### config.mk
export PLATFORM = ihp-sg13g2
export DESIGN_NAME = beam_sum_i2s_tx
export DESIGN_NICKNAME = d
export VERILOG_FILES = /design/src/rtl/beam_sum_i2s_tx.sv
export SDC_FILE = /design/constraint.sdc
export NUM_CORES = 1
export LEC_CHECK = 0
export BUFFER_PORTS_ARGS = -buffer_cell sg13g2_buf_4
export CORE_UTILIZATION = 55
export DETAILED_ROUTE_END_ITERATION = 12
export GPL_ROUTABILITY_DRIVEN = 1
export PLACE_DENSITY = 0.91
export SLEW_MARGIN = 25
export SYNTH_ARGS = -nofsm -noshare
export SYNTH_HDL_FRONTEND = slang
export SYNTH_SLANG_ARGS = --single-unit
### constraint.sdc
create_clock -name clk -period 1.5 [get_ports clk]
set_input_delay 0.075 -clock clk [delete_from_list [all_inputs] [get_ports clk]]
set_output_delay 0.075 -clock clk [all_outputs]
set_load 0.1 [all_outputs]
### src/rtl/beam_sum_i2s_tx.sv
// beam_sum_i2s_tx: averages one delayed sample per channel into a delay-and-sum
// beam word and serialises it on an I2S link, repeating the word in both halves.
module beam_sum_i2s_tx #(
    parameter int NUMBER_OF_BITS = 8,
    parameter int NUM_CHANNELS   = 2,
    parameter int WS_HALF_PERIOD = 16
) (
    input  logic                                   clk,
    input  logic                                   reset,
    input  logic [NUM_CHANNELS*NUMBER_OF_BITS-1:0] sample_in,
    input  logic                                   sample_valid,
    output logic                                   sd_out,
    output logic                                   ws_out,
    output logic                                   overrun,
    output logic                                   underrun
);
    localparam int N     = NUMBER_OF_BITS;
    localparam int LOG2C = $clog2(NUM_CHANNELS);
    localparam int SW    = N + LOG2C;
    localparam int H     = WS_HALF_PERIOD;
    localparam int SLOTS = 2 * H;
    localparam int CW    = $clog2(SLOTS);

    // Sign-extended sum of all channels, floor-divided by the channel count.
    function automatic logic [N-1:0] beam_average(input logic [NUM_CHANNELS*N-1:0] samples);
        logic signed [N-1:0]  chan;
        logic signed [SW-1:0] acc;
        logic signed [SW-1:0] shifted;
        acc = '0;
        for (int k = 0; k < NUM_CHANNELS; k++) begin
            chan = samples[k*N +: N];
            acc  = acc + SW'(chan);
        end
        shifted = acc >>> LOG2C;
        return shifted[N-1:0];
    endfunction

    logic [CW-1:0] slot_r;
    logic [CW-1:0] slot_next_s;
    logic [CW-1:0] pos_next_s;
    logic          wrap_s;
    logic          ws_next_s;
    logic          sd_next_s;
    logic [N-1:0]  word_r;
    logic [N-1:0]  pending_r;
    logic [N-1:0]  avg_s;
    logic [N-1:0]  word_shift_s;
    logic          pending_full_r;
    logic          seen_first_r;

    // Next slot, its half-frame position, and the serial bit that position selects.
    always_comb begin
        slot_next_s = (slot_r == CW'(SLOTS - 1)) ? '0 : slot_r + CW'(1);
        wrap_s      = (slot_next_s == '0);
        ws_next_s   = (slot_next_s >= CW'(H));
        if (ws_next_s) begin
            pos_next_s = slot_next_s - CW'(H);
        end else begin
            pos_next_s = slot_next_s;
        end
        // Position 0 is the I2S one-bit delay; the word is already loaded by then.
        word_shift_s = word_r >> (CW'(N) - pos_next_s);
        if ((pos_next_s >= CW'(1)) && (pos_next_s <= CW'(N))) begin
            sd_next_s = word_shift_s[0];
        end else begin
            sd_next_s = 1'b0;
        end
        avg_s = beam_average(sample_in);
    end

    // Frame timing, sample capture, frame load and sticky status flags.
    always_ff @(posedge clk) begin
        if (reset) begin
            slot_r         <= '0;
            ws_out         <= 1'b0;
            sd_out         <= 1'b0;
            word_r         <= '0;
            pending_r      <= '0;
            pending_full_r <= 1'b0;
            seen_first_r   <= 1'b0;
            overrun        <= 1'b0;
            underrun       <= 1'b0;
        end else begin
            slot_r <= slot_next_s;
            ws_out <= ws_next_s;
            sd_out <= sd_next_s;
            if (wrap_s && pending_full_r) begin
                word_r       <= pending_r;
                seen_first_r <= 1'b1;
            end
            if (wrap_s && !pending_full_r && seen_first_r) begin
                underrun <= 1'b1;
            end
            // A strobe on the load edge refills pending after it was consumed.
            if (sample_valid) begin
                pending_r      <= avg_s;
                pending_full_r <= 1'b1;
                if (pending_full_r && !wrap_s) begin
                    overrun <= 1'b1;
                end
            end else if (wrap_s) begin
                pending_full_r <= 1'b0;
            end
        end
    end
endmodule
==> out/results.md, run 1 <==
| Item | This run |
|---|---|
| Result of the run | finished, final reports clean |
| Critical path type | reg2reg |
| Number of remaining DRC errors | 0 |
| Leading post-synthesis cells by cell area | sg13g2_dfrbpq_1 49%, sg13g2_a21oi_1 8.0%, sg13g2_nand2_1 7.2% |
| Layout cell share with drive strength beyond 1 | 12.95% |
| Cell Area, Placed | 3132 um2 |
| Routed Metal3 length | 1.687 mm |
| Number of max-fanout violations in the final report | 0 |
| Pwr per Cell Area | 419.9 nW/um2 |
| Crit start category | register |
| Top cell type by total area after synthesis | sg13g2_dfrbpq_1 |
| Wire length reported by the detailed router | 4.383 mm |
| Post-synth cell types | 23 |
| Count of antenna-violating nets left after detailed routing | 0 |
| Pre-antenna DRT Iters | 4 |
| Post-route cell area | 3204 um2 |
| Number of antenna violations at the first check in global routing | 0 |
| Setup violation total in the final timing report | 0 |
| Vertical extent of the die | 104.1 um |
| Depth of the most critical reg-to-reg path | 6 |
| Crit path from | slot_r[2] |
| Placer congestion estimate | 0.5105 |
| WP data required | 1590 ps |
| Worst vdd ir | 2.379 mV |
| Cell-by-cell trace of the critical path | and4_1 > and2_1 > nand2_1 > buf_1 > nand2_1 > a21oi_1 |
| Peak fanout along the critical path | 8 |
| Gate count after technology mapping | 168 |
| Number of I/O port buffers | 22 |
| Number of synthesis warnings | 1 |
| Sinks on the clock net | 26 |
| Worst Setup End Kind | register |
| # Max-Cap Violations | 0 |
| Worst-skew pair later-pin latency | 200 ps |
| Root buf cell | sg13g2_buf_2 |
| Overall power of the completed layout | 1.345 mW |
| Highest Clock Rate | 861.4 MHz |
| Number of primary I/O pins | 23 |
| WL per Instance | 19.57 um |
| Fillers | 209 |
| Endpoint of the lowest-slack register-to-register path | word_r[3] |
| Crit path buffers/inverters | 1 |
| Wire length of the first global-routing pass | 7.300 mm |
| Worst clock skew | 6.044 ps |
| Post-route non-filler standard cell count | 224 |
| Well tap count | 0 |
| Worst Hold Slack | 173.9 ps |
| Reg2reg start | slot_r[2] |
| Synthesized area per cell | 15.62 um2 |
| Post-route fraction of the period consumed by the critical path | 77.39% |
| DPL Wire Length | 3.624 mm |
| Via/cell ratio | 5.576 |
| Number of levels the H-tree was split into | 2 |
| Worst-path cell with the longest stage delay | sg13g2_dfrbpq_1 |
| Largest stage delay, worst path | 310 ps |
| Part of the Yosys area used for sequential elements | 48.55% |
| Transition at the pin with the smallest max-transition slack | 372.9 ps |
| Post-cts resize count | 0 |
| Dominant cell type by count on the critical path | sg13g2_nand2_1 |
| RSZ-0062 raised after global routing | false |
| TritonCTS clock tree | built |
| Most instantiated flip-flop cell in the synthesis netlist | sg13g2_dfrbpq_1 |
| Slack of the worst reg-to-reg path | 340 ps |
| Flip-flop and latch count after synthesis | 26 |
| Metal4 wire length | 176 um |
| Starting density of the core | 59.48% |
| Total setup buffers inserted after CTS | 0 |
| Family with the most delay on the worst path | simple AND/OR/NAND/NOR gates |
| Vias in the first global route | 1,230 |
| Die Span X | 104.1 um |
| Cell Rows | 17 |
| Area of the die | 10,830 um2 |
| Slew Viols, Final | 0 |
| First DRT Iteration DRCs | 85 |
| Count of endpoints failing hold in the final timing report | 0 |
| Placed insts | 216 |
| WL Metal2 | 2.519 mm |
| Cts-stage hold buffer count | 0 |
| Total overflow reported by the global router | 0 |
| Final critical path time including I/O delays and setup | 1161 ps |
| P&R area growth vs syn | 22.13% |
| Area of combinational cells with multiple inputs | 1257 um2 |
| Worst relative slew slack | 85.13% |
| Netlist area before placement | 2624 um2 |
| Max clock buf depth | 2 |
| Data arrival at the endpoint of the critical path | 1250 ps |
| Clock transition time at the flip-flop clock pins of the worst setup and hold paths | 70 ps |
| Most instantiated cells after synthesis | 26 x sg13g2_dfrbpq_1, 26 x sg13g2_nand2_1, 23 x sg13g2_a21oi_1 |
| Maximum number of pins on one net before global-route repair | 9 |
| Combined flip-flop and latch cell area | 1274 um2 |
| Overall via count from detail_route | 1,249 |
| Number of logic stages on the critical path including buffering | 6 |
| Hold Crit Class | in2reg |
| Last element of the critical path | word_r[3] |
| Final net count | 243 |
| Static leakage | 91.64 nW |
| GRT Resource Usage Total | 6.012% |
| Diode insertion count for antenna repair | 0 |
| Number of buffers inserted during clock tree synthesis | 5 |
| Setup Total Neg Slack | 0 ps |
| Fraction of post-synthesis cell area in the top cell type by area | 48.55% |
| Core outline area | 4411 um2 |
==> per-stage QoR <==
| stage | setup WS (ps) | util, % |
|---|---|---|
| 2_1_floorplan | 380.2 | - |
| 3_3_place_gp | 332.0 | 71.00 |
| 3_5_place_dp | 268.3 | 71.00 |
| 4_1_cts | 335.7 | 72.27 |
| 5_1_grt | 247.7 | 72.65 |
| 6_report | 339.2 | 72.65 |
==> cell families (layout without fill, tap and decap cells) <==
logic type                count (synthesis)  after routing  share of synthesized area [%]
muxes                                     2              2                          2.905
xor gates and xnor gates                 15             15                          8.299
and+or+nand+nor                          72             72                          22.68
other                                     1             26                         0.2766
DFF                                      26             26                          48.55
AOI/OAI and AO/OA                        38             38                          14.04
buffers and inverters                    14             45                          3.250
==> routing by layer <==
layer | vias up | track usage [%] | share of wire [%]
Metal4 | 0 | 0 | 4.0
Metal5 | - | 0 | 0
Metal3 | 46 | 7.876 | 38
Metal2 | 530 | 17.45 | 57
Metal1 | 673 | - | -
==> cell usage in the layout, fill, tap and decap left out <==
cell / netlist / final
sg13g2_and3_1: 3 / 3
sg13g2_or3_2: 1 / 1
sg13g2_tiehi: 1 / 26
sg13g2_nor2_1: 19 / 19
sg13g2_a21oi_1: 23 / 23
sg13g2_and2_1: 3 / 3
sg13g2_a21o_1: 3 / 3
sg13g2_and4_1: 1 / 1
sg13g2_or2_2: 1 / 1
sg13g2_a22oi_1: 1 / 1
sg13g2_mux4_1: 2 / 2
sg13g2_nor2b_1: 3 / 3
sg13g2_buf_4: 0 / 22
sg13g2_nand2_1: 26 / 26
sg13g2_o21ai_1: 9 / 9
sg13g2_xnor2_1: 11 / 11
sg13g2_dfrbpq_1: 26 / 26
sg13g2_buf_1: 5 / 6
sg13g2_nand2b_1: 2 / 2
sg13g2_dlygate4sd3_1: 0 / 1
sg13g2_buf_2: 0 / 5
sg13g2_nand3_1: 7 / 7
sg13g2_nor3_1: 6 / 6
sg13g2_xor2_1: 4 / 4
sg13g2_a221oi_1: 2 / 2
sg13g2_inv_1: 9 / 11
==> worst register-to-register path, stage delays in order, from the launching register on <==
cell	delay (ps)
sg13g2_dfrbpq_1	310
sg13g2_and4_1	220
sg13g2_and2_1	150
sg13g2_nand2_1	90
sg13g2_buf_1	140
sg13g2_nand2_1	70
sg13g2_a21oi_1	70
==> where the power goes <==
group	switching [mW]	total (mW)	internal [mW]
combinational	0.0815	0.159	0.0772
clock	0.138	0.209	0.0710
sequential	0.0161	0.978	0.962
==> final cells by class <==
cell class | count | share of cell area, %
sequential | 26 | 39.75
multi-input combinational | 127 | 39.24
timing repair buffer | 29 | 11.83
tie | 26 | 5.889
inverter | 9 | 1.529
clock buffer | 5 | 1.416
clock inverter | 2 | 0.3398
==> state kept, by name, indices dropped and copies added (netlist names) <==
register,count
sd_out,1
ws_out,1
overrun,1
pending_r,8
seen_first_r,1
word_r,8
pending_full_r,1
underrun,1
slot_r,4
==> worst min path at each step <==
stage / start / to / slack (ps) / cells after the start
6_report: sample_in[7] / pending_r[7] / 170 / 4
5_1_grt: sample_in[7] / pending_r[7] / 170 / 4
4_1_cts: reset / slot_r[2] / 5 / 2
3_5_place_dp: reset / slot_r[2] / 230 / 2
3_3_place_gp: reset / slot_r[1] / 220 / 2
2_1_floorplan: reset / sd_out / 130 / 1
Power figures use the tool's default switching activity.
==> run 2: changes to the inputs <==
- CORE_ASPECT_RATIO: not set -> 0.8
- CORE_UTILIZATION: 55 -> 51
- PLACE_DENSITY: 0.91 -> 0.89
- clock period: 1.5 -> 1.05 ns (I/O delays scaled with it)
==> run 2 against run 1 <==
Combinational power grew 50%. Core utilization shrank 4.9 points. Critical path depth is the same. Register-to-register slack lost 230 ps. Flip-flop and latch count is the same. Non-clock buffer count grew 5. Die area grew 5.5%. Critical path type unchanged. Largest cell class unchanged.
==> out/results.md, run 2 (same netlist as run 1, synthesis figures left out) <==
| Item | This run |
|---|---|
| Vias in the first global route | 1,323 |
| Die Span X | 115.2 um |
| Most common cell after layout, fill and taps aside | sg13g2_buf_4 |
| Core outline area | 4819 um2 |
| Slew Viols, Final | 0 |
| TritonCTS clock tree | built |
| # Max-Cap Violations | 0 |
| Pre-antenna DRT Iters | 4 |
| Commonest cells after routing, fill and taps aside | 27 x sg13g2_buf_4, 26 x sg13g2_nand2_1, 26 x sg13g2_tiehi |
| Clock transition time at the flip-flop clock pins of the worst setup and hold paths | 50 ps |
| Critical path type | reg2reg |
| Number of remaining DRC errors | 0 |
| Dominant cell type by count on the critical path | sg13g2_nand2_1 |
| Transition at the pin with the smallest max-transition slack | 220.4 ps |
| GR Util Metal2 | 14.72% |
| Crit start category | register |
| Metal3 global-route usage | 9.150% |
| Number of max-fanout violations in the final report | 0 |
| Starting density of the core | 54.44% |
| Worst vdd ir | 6.416 mV |
| RSZ-0062 raised after global routing | false |
| Well tap count | 0 |
| Metal4 Resource Use GR | 0% |
| Number of buffers inserted during clock tree synthesis | 5 |
| Area of the die | 11,420 um2 |
| P&R area growth vs syn | 24.48% |
| Routing layer with the top usage in global route | Metal2 |
| Post-route cell area | 3266 um2 |
| Data arrival at the endpoint of the critical path | 1020 ps |
| Root buf cell | sg13g2_buf_4 |
| WL per Instance | 18.70 um |
| Worst Hold Slack | 5.080 ps |
| Number of primary I/O pins | 23 |
| Overall power of the completed layout | 2.023 mW |
| Number of I/O port buffers | 22 |
| Pwr per Cell Area | 619.5 nW/um2 |
| Highest Clock Rate | 1065 MHz |
| Count of endpoints failing hold in the final timing report | 0 |
| Min setup slack post-route | 111.4 ps |
| Final critical path time including I/O delays and setup | 938.6 ps |
| Overall via count from detail_route | 1,197 |
| Result of the run | finished, final reports clean |
| Layout cell share with drive strength beyond 1 | 14.41% |
| Post-route non-filler standard cell count | 229 |
| Worst Setup End Kind | register |
| Post-route fraction of the period consumed by the critical path | 89.39% |
| Setup Total Neg Slack | 0 ps |
| Count of antenna-violating nets left after detailed routing | 0 |
| Utilization after layout | 67.77% |
| GRT Resource Usage Total | 5.807% |
| Worst clock skew | 2.920 ps |
| Vertical extent of the die | 99.15 um |
| Via/cell ratio | 5.227 |
| Slack of the worst reg-to-reg path | 110 ps |
| DPL Wire Length | 3.617 mm |
| Setup violation total in the final timing report | 0 |
| Cell Rows | 16 |
| Sinks on the clock net | 26 |
| Placed insts | 222 |
| WP data required | 1130 ps |
| Maximum number of pins on one net before global-route repair | 9 |
| Final net count | 248 |
| Worst-skew pair later-pin latency | 190 ps |
| Cell Area, Placed | 3179 um2 |
| Regs by FF count | pending_r: 8 flops, word_r: 8 flops, slot_r: 4 flops |
| Worst relative slew slack | 91.21% |
| Cell-by-cell trace of the critical path | and4_1 > and2_2 > nand2_1 > buf_2 > nand2_1 > a21oi_1 |
| Hold Crit Class | in2reg |
| Peak fanout along the critical path | 8 |
| Wire length reported by the detailed router | 4.282 mm |
| Diode insertion count for antenna repair | 0 |
| Total setup buffers inserted after CTS | 0 |
| Placer congestion estimate | 0.4732 |
| Max clock buf depth | 2 |
| Number of antenna violations at the first check in global routing | 0 |
| Static leakage | 113.2 nW |
| Setup slack at placement | -16.15 ps |
| Wire length of the first global-routing pass | 7.408 mm |
| Worst-path cell with the longest stage delay | sg13g2_dfrbpq_1 |
| First DRT Iteration DRCs | 61 |
| Cts-stage hold buffer count | 0 |
| Largest stage delay, worst path | 190 ps |
| Number of levels the H-tree was split into | 2 |
| Total overflow reported by the global router | 0 |
==> run 2: cell count changes in the layout (fill, tap and decap cells not counted) <==
cell / change
sg13g2_dlygate4sd3_1: -1
sg13g2_buf_1: +5
sg13g2_buf_4: +5
sg13g2_and2_1: -2
sg13g2_and2_2: +2
sg13g2_dfrbpq_1: -1
sg13g2_buf_2: -4
sg13g2_dfrbpq_2: +1
==> run 2: path summary, 6_finish.rpt <==
kind | startpoint | to | cells after the start
hold reg to reg | overrun | overrun | 2
hold / removal | reset | pending_r[2] | 2
setup reg to reg | slot_r[3] | word_r[4] | 6
setup / recovery | slot_r[3] | word_r[4] | 6
==> run 2: layout make-up <==
type	count	area, um2
clock buffers	5	72.58
multi-input cells	127	1261
flip-flops and latches	26	1276
inverters	9	48.99
repair buffers	34	408.2
fillers	239	1553
tie cells	26	188.7
clock inverters	2	10.89
==> run 2: metal layers <==
| metal | wire length [um] | part of all wire, % |
|---|---|---|
| Metal3 | 1777 | 41 |
| Metal2 | 2491 | 58 |
| Metal5 | 0 | 0 |
| Metal4 | 13 | 0.30 |
==> run 2: report_power, final <==
| part | internal (mW) | switching [mW] |
|---|---|---|
| clock | 0.182 | 0.206 |
| sequential | 1.38 | 0.0141 |
| combinational | 0.113 | 0.125 |
==> run 2: critical path, delay by kind of cell (launching register included) <==
kind,cells,cell delay (ps)
AND/OR/NAND/NOR,4,430
buffers and inverters,1,120
flip-flops,1,190
AO/OA/AOI/OAI,1,60
==> run 2: what timing repair did <==
item	in CTS	in global routing
resized for setup	0	2
setup endpoints to repair	0	8
hold endpoints to repair	0	0
==> run 3: changes to the inputs <==
- BUFFER_PORTS_ARGS: -buffer_cell sg13g2_buf_4 -> -buffer_cell sg13g2_buf_2
==> run 3 against run 2 <==
Critical path depth shrank 1. Hold slack better by 28 ps. Fmax decreased by 1.9%. Core utilization down 2.3 points. Sequential share of layout area grew 1.4 points. Clock power about the same. Final area down 3.4%. Flip-flop and latch count did not move. Sequential power hardly changed. Non-clock buffer count is 1 higher. Critical endpoint unchanged. Critical path type unchanged.
==> out/results.md, run 3 (same netlist as run 1, synthesis figures left out) <==
| Item | This run |
|---|---|
| Routed Metal3 length | 1.839 mm |
| Worst-path cell with the longest stage delay | sg13g2_dfrbpq_1 |
| Setup violation total in the final timing report | 0 |
| Pre-antenna DRT Iters | 4 |
| Sequential share of power | 69.6% |
| Result of the run | finished, final reports clean |
| Final critical path time including I/O delays and setup | 956.6 ps |
| Number of buffers inserted during clock tree synthesis | 5 |
| Startpoint of the most critical hold path | reset |
| Depth of the most critical reg-to-reg path | 5 |
| Placer congestion estimate | 0.4734 |
| Wire length of the first global-routing pass | 6.868 mm |
| Hold path cells | 2 |
| First DRT Iteration DRCs | 50 |
| Commonest cells after routing, fill and taps aside | 26 x sg13g2_nand2_1, 26 x sg13g2_tiehi, 25 x sg13g2_dfrbpq_1 |
| Worst min-delay path endpoint | word_r[2] |
| Setup Total Neg Slack | 0 ps |
| Data arrival at the endpoint of the critical path | 1020 ps |
| Via/cell ratio | 5.239 |
| Pint | 1.663 mW |
| Fillers | 245 |
| GRT Resource Usage Total | 5.510% |
| Largest stage delay, worst path | 190 ps |
| Die Span X | 115.2 um |
| Crit path buffers/inverters | 0 |
| Core outline area | 4819 um2 |
| Worst-skew pair later-pin latency | 200 ps |
| Share of total power in the clock network | 19.4% |
| Cell Rows | 16 |
| Family with the most delay on the worst path | simple AND/OR/NAND/NOR gates |
| Worst Setup End Kind | register |
| Wire length reported by the detailed router | 4.103 mm |
| Vias in the first global route | 1,268 |
| Hold Crit Class | in2reg |
| Number of antenna violations at the first check in global routing | 0 |
| WL per Instance | 17.84 um |
| RSZ-0062 raised after global routing | false |
| Post-route fraction of the period consumed by the critical path | 91.10% |
| Max clock buf depth | 2 |
| P&R area growth vs syn | 20.19% |
| Slew Viols, Final | 0 |
| Slack of the worst reg-to-reg path | 90 ps |
| Clock transition time at the flip-flop clock pins of the worst setup and hold paths | 50 ps |
| Cell-by-cell trace of the critical path | and4_1 > and2_2 > and2_2 > nand2_1 > a21oi_1 |
| Reg2reg start | slot_r[1] |
| Vertical extent of the die | 99.15 um |
| Total setup buffers inserted after CTS | 0 |
| Pwr per Cell Area | 636.6 nW/um2 |
| Net Switching | 344.8 uW |
| Dominant cell type by count on the critical path | sg13g2_and2_2 |
| Number of levels the H-tree was split into | 2 |
| Utilization after layout | 65.44% |
| Number of I/O port buffers | 22 |
| Endpoint of the lowest-slack register-to-register path | word_r[4] |
| Metal4 wire length | 34 um |
| Peak fanout along the critical path | 8 |
| Total overflow reported by the global router | 0 |
| Critical path type | reg2reg |
| WL Metal2 | 2.229 mm |
| Worst Hold Slack | 32.72 ps |
| Diode insertion count for antenna repair | 0 |
| DPL Wire Length | 3.400 mm |
| Starting density of the core | 54.44% |
| Number of primary I/O pins | 23 |
| Proportion of total power due to net switching | 17.18% |
| Overall via count from detail_route | 1,205 |
| Number of max-fanout violations in the final report | 0 |
| Layout cell share with drive strength beyond 1 | 14.35% |
| Logic gate share of total power | 11.0% |
| Crit start category | register |
| Worst relative slew slack | 91.41% |
| Sinks on the clock net | 26 |
| Count of endpoints failing hold in the final timing report | 0 |
| Root buf cell | sg13g2_buf_4 |
| Worst vdd ir | 3.053 mV |
| Area of the die | 11,420 um2 |
| TritonCTS clock tree | built |
| Transition at the pin with the smallest max-transition slack | 215.5 ps |
| Static leakage | 118.5 nW |
| Worst clock skew | 6.019 ps |
| Final net count | 249 |
| Highest Clock Rate | 1045 MHz |
| Number of remaining DRC errors | 0 |
| Maximum number of pins on one net before global-route repair | 9 |
| Well tap count | 0 |
| Regs by FF count | pending_r: 8 flops, word_r: 8 flops, slot_r: 4 flops |
| WP data required | 1120 ps |
| # Max-Cap Violations | 0 |
| Count of antenna-violating nets left after detailed routing | 0 |
run 3: cell types whose count changed in the layout (fill, tap and decap cells not counted):
cell and change:
sg13g2_buf_4 -22, sg13g2_buf_1 +1, sg13g2_buf_2 +22
run 3: power groups by stage:
| stage | Clock [mW] | Combinational (mW) | Sequential [mW] |
|---|---|---|---|
| 2_1_floorplan | 0 | 0.135 | 1.43 |
| 3_3_place_gp | 0 | 0.213 | 1.42 |
| 3_5_place_dp | 0 | 0.217 | 1.42 |
| 4_1_cts | 0.403 | 0.218 | 1.40 |
| 5_1_grt | 0.435 | 0.244 | 1.40 |
| 6_report | 0.389 | 0.220 | 1.40 |
run 3: how the worst max path moves through the flow:
stage            startpoint           end  slack (ps)  depth (start not counted)
6_report          slot_r[1]     word_r[4]          90                          5
4_1_cts           slot_r[3]     word_r[5]          40                          5
5_1_grt           slot_r[2]     word_r[5]           8                          5
2_1_floorplan     slot_r[2]     word_r[0]          30                          6
3_5_place_dp   sample_in[8]  pending_r[6]          40                          6
3_3_place_gp   sample_in[8]  pending_r[6]          40                          6
run 3: repair_timing:
action | CTS | global route
setup endpoints to repair | 0 | 8
gates resized for setup | 0 | 2
hold buffers | 0 | 0
run 3: area by class of cell:
type	count	area [um2]	area share, %
clock buffer	5	72.58	2.301
multi-input combinational	127	1261	39.99
clock inverter	2	10.89	0.3452
sequential	26	1276	40.45
inverter	9	48.99	1.554
tie	26	188.7	5.984
timing repair buffer	35	295.7	9.379
run 3: per-stage QoR:
step / setup slack (ps) / instances / cell area [um2] / total power, mW
6_report: 93.45 / 230 / 3153 / 2.008
5_1_grt: 7.916 / 230 / 3153 / 2.080
4_1_cts: 35.64 / 230 / 3150 / 2.019
3_5_place_dp: 44.20 / 223 / 3066 / 1.634
3_3_place_gp: 37.24 / 223 / 3066 / 1.630
2_1_floorplan: 27.57 / 193 / 2807 / 1.560
run 3: layer usage:
metal,GRT usage [%],vias to the layer above,share of wire (%)
Metal1,-,685,-
Metal2,13.11,512,54
Metal3,9.346,8,45
Metal4,0,0,0.83
Metal5,0,-,0
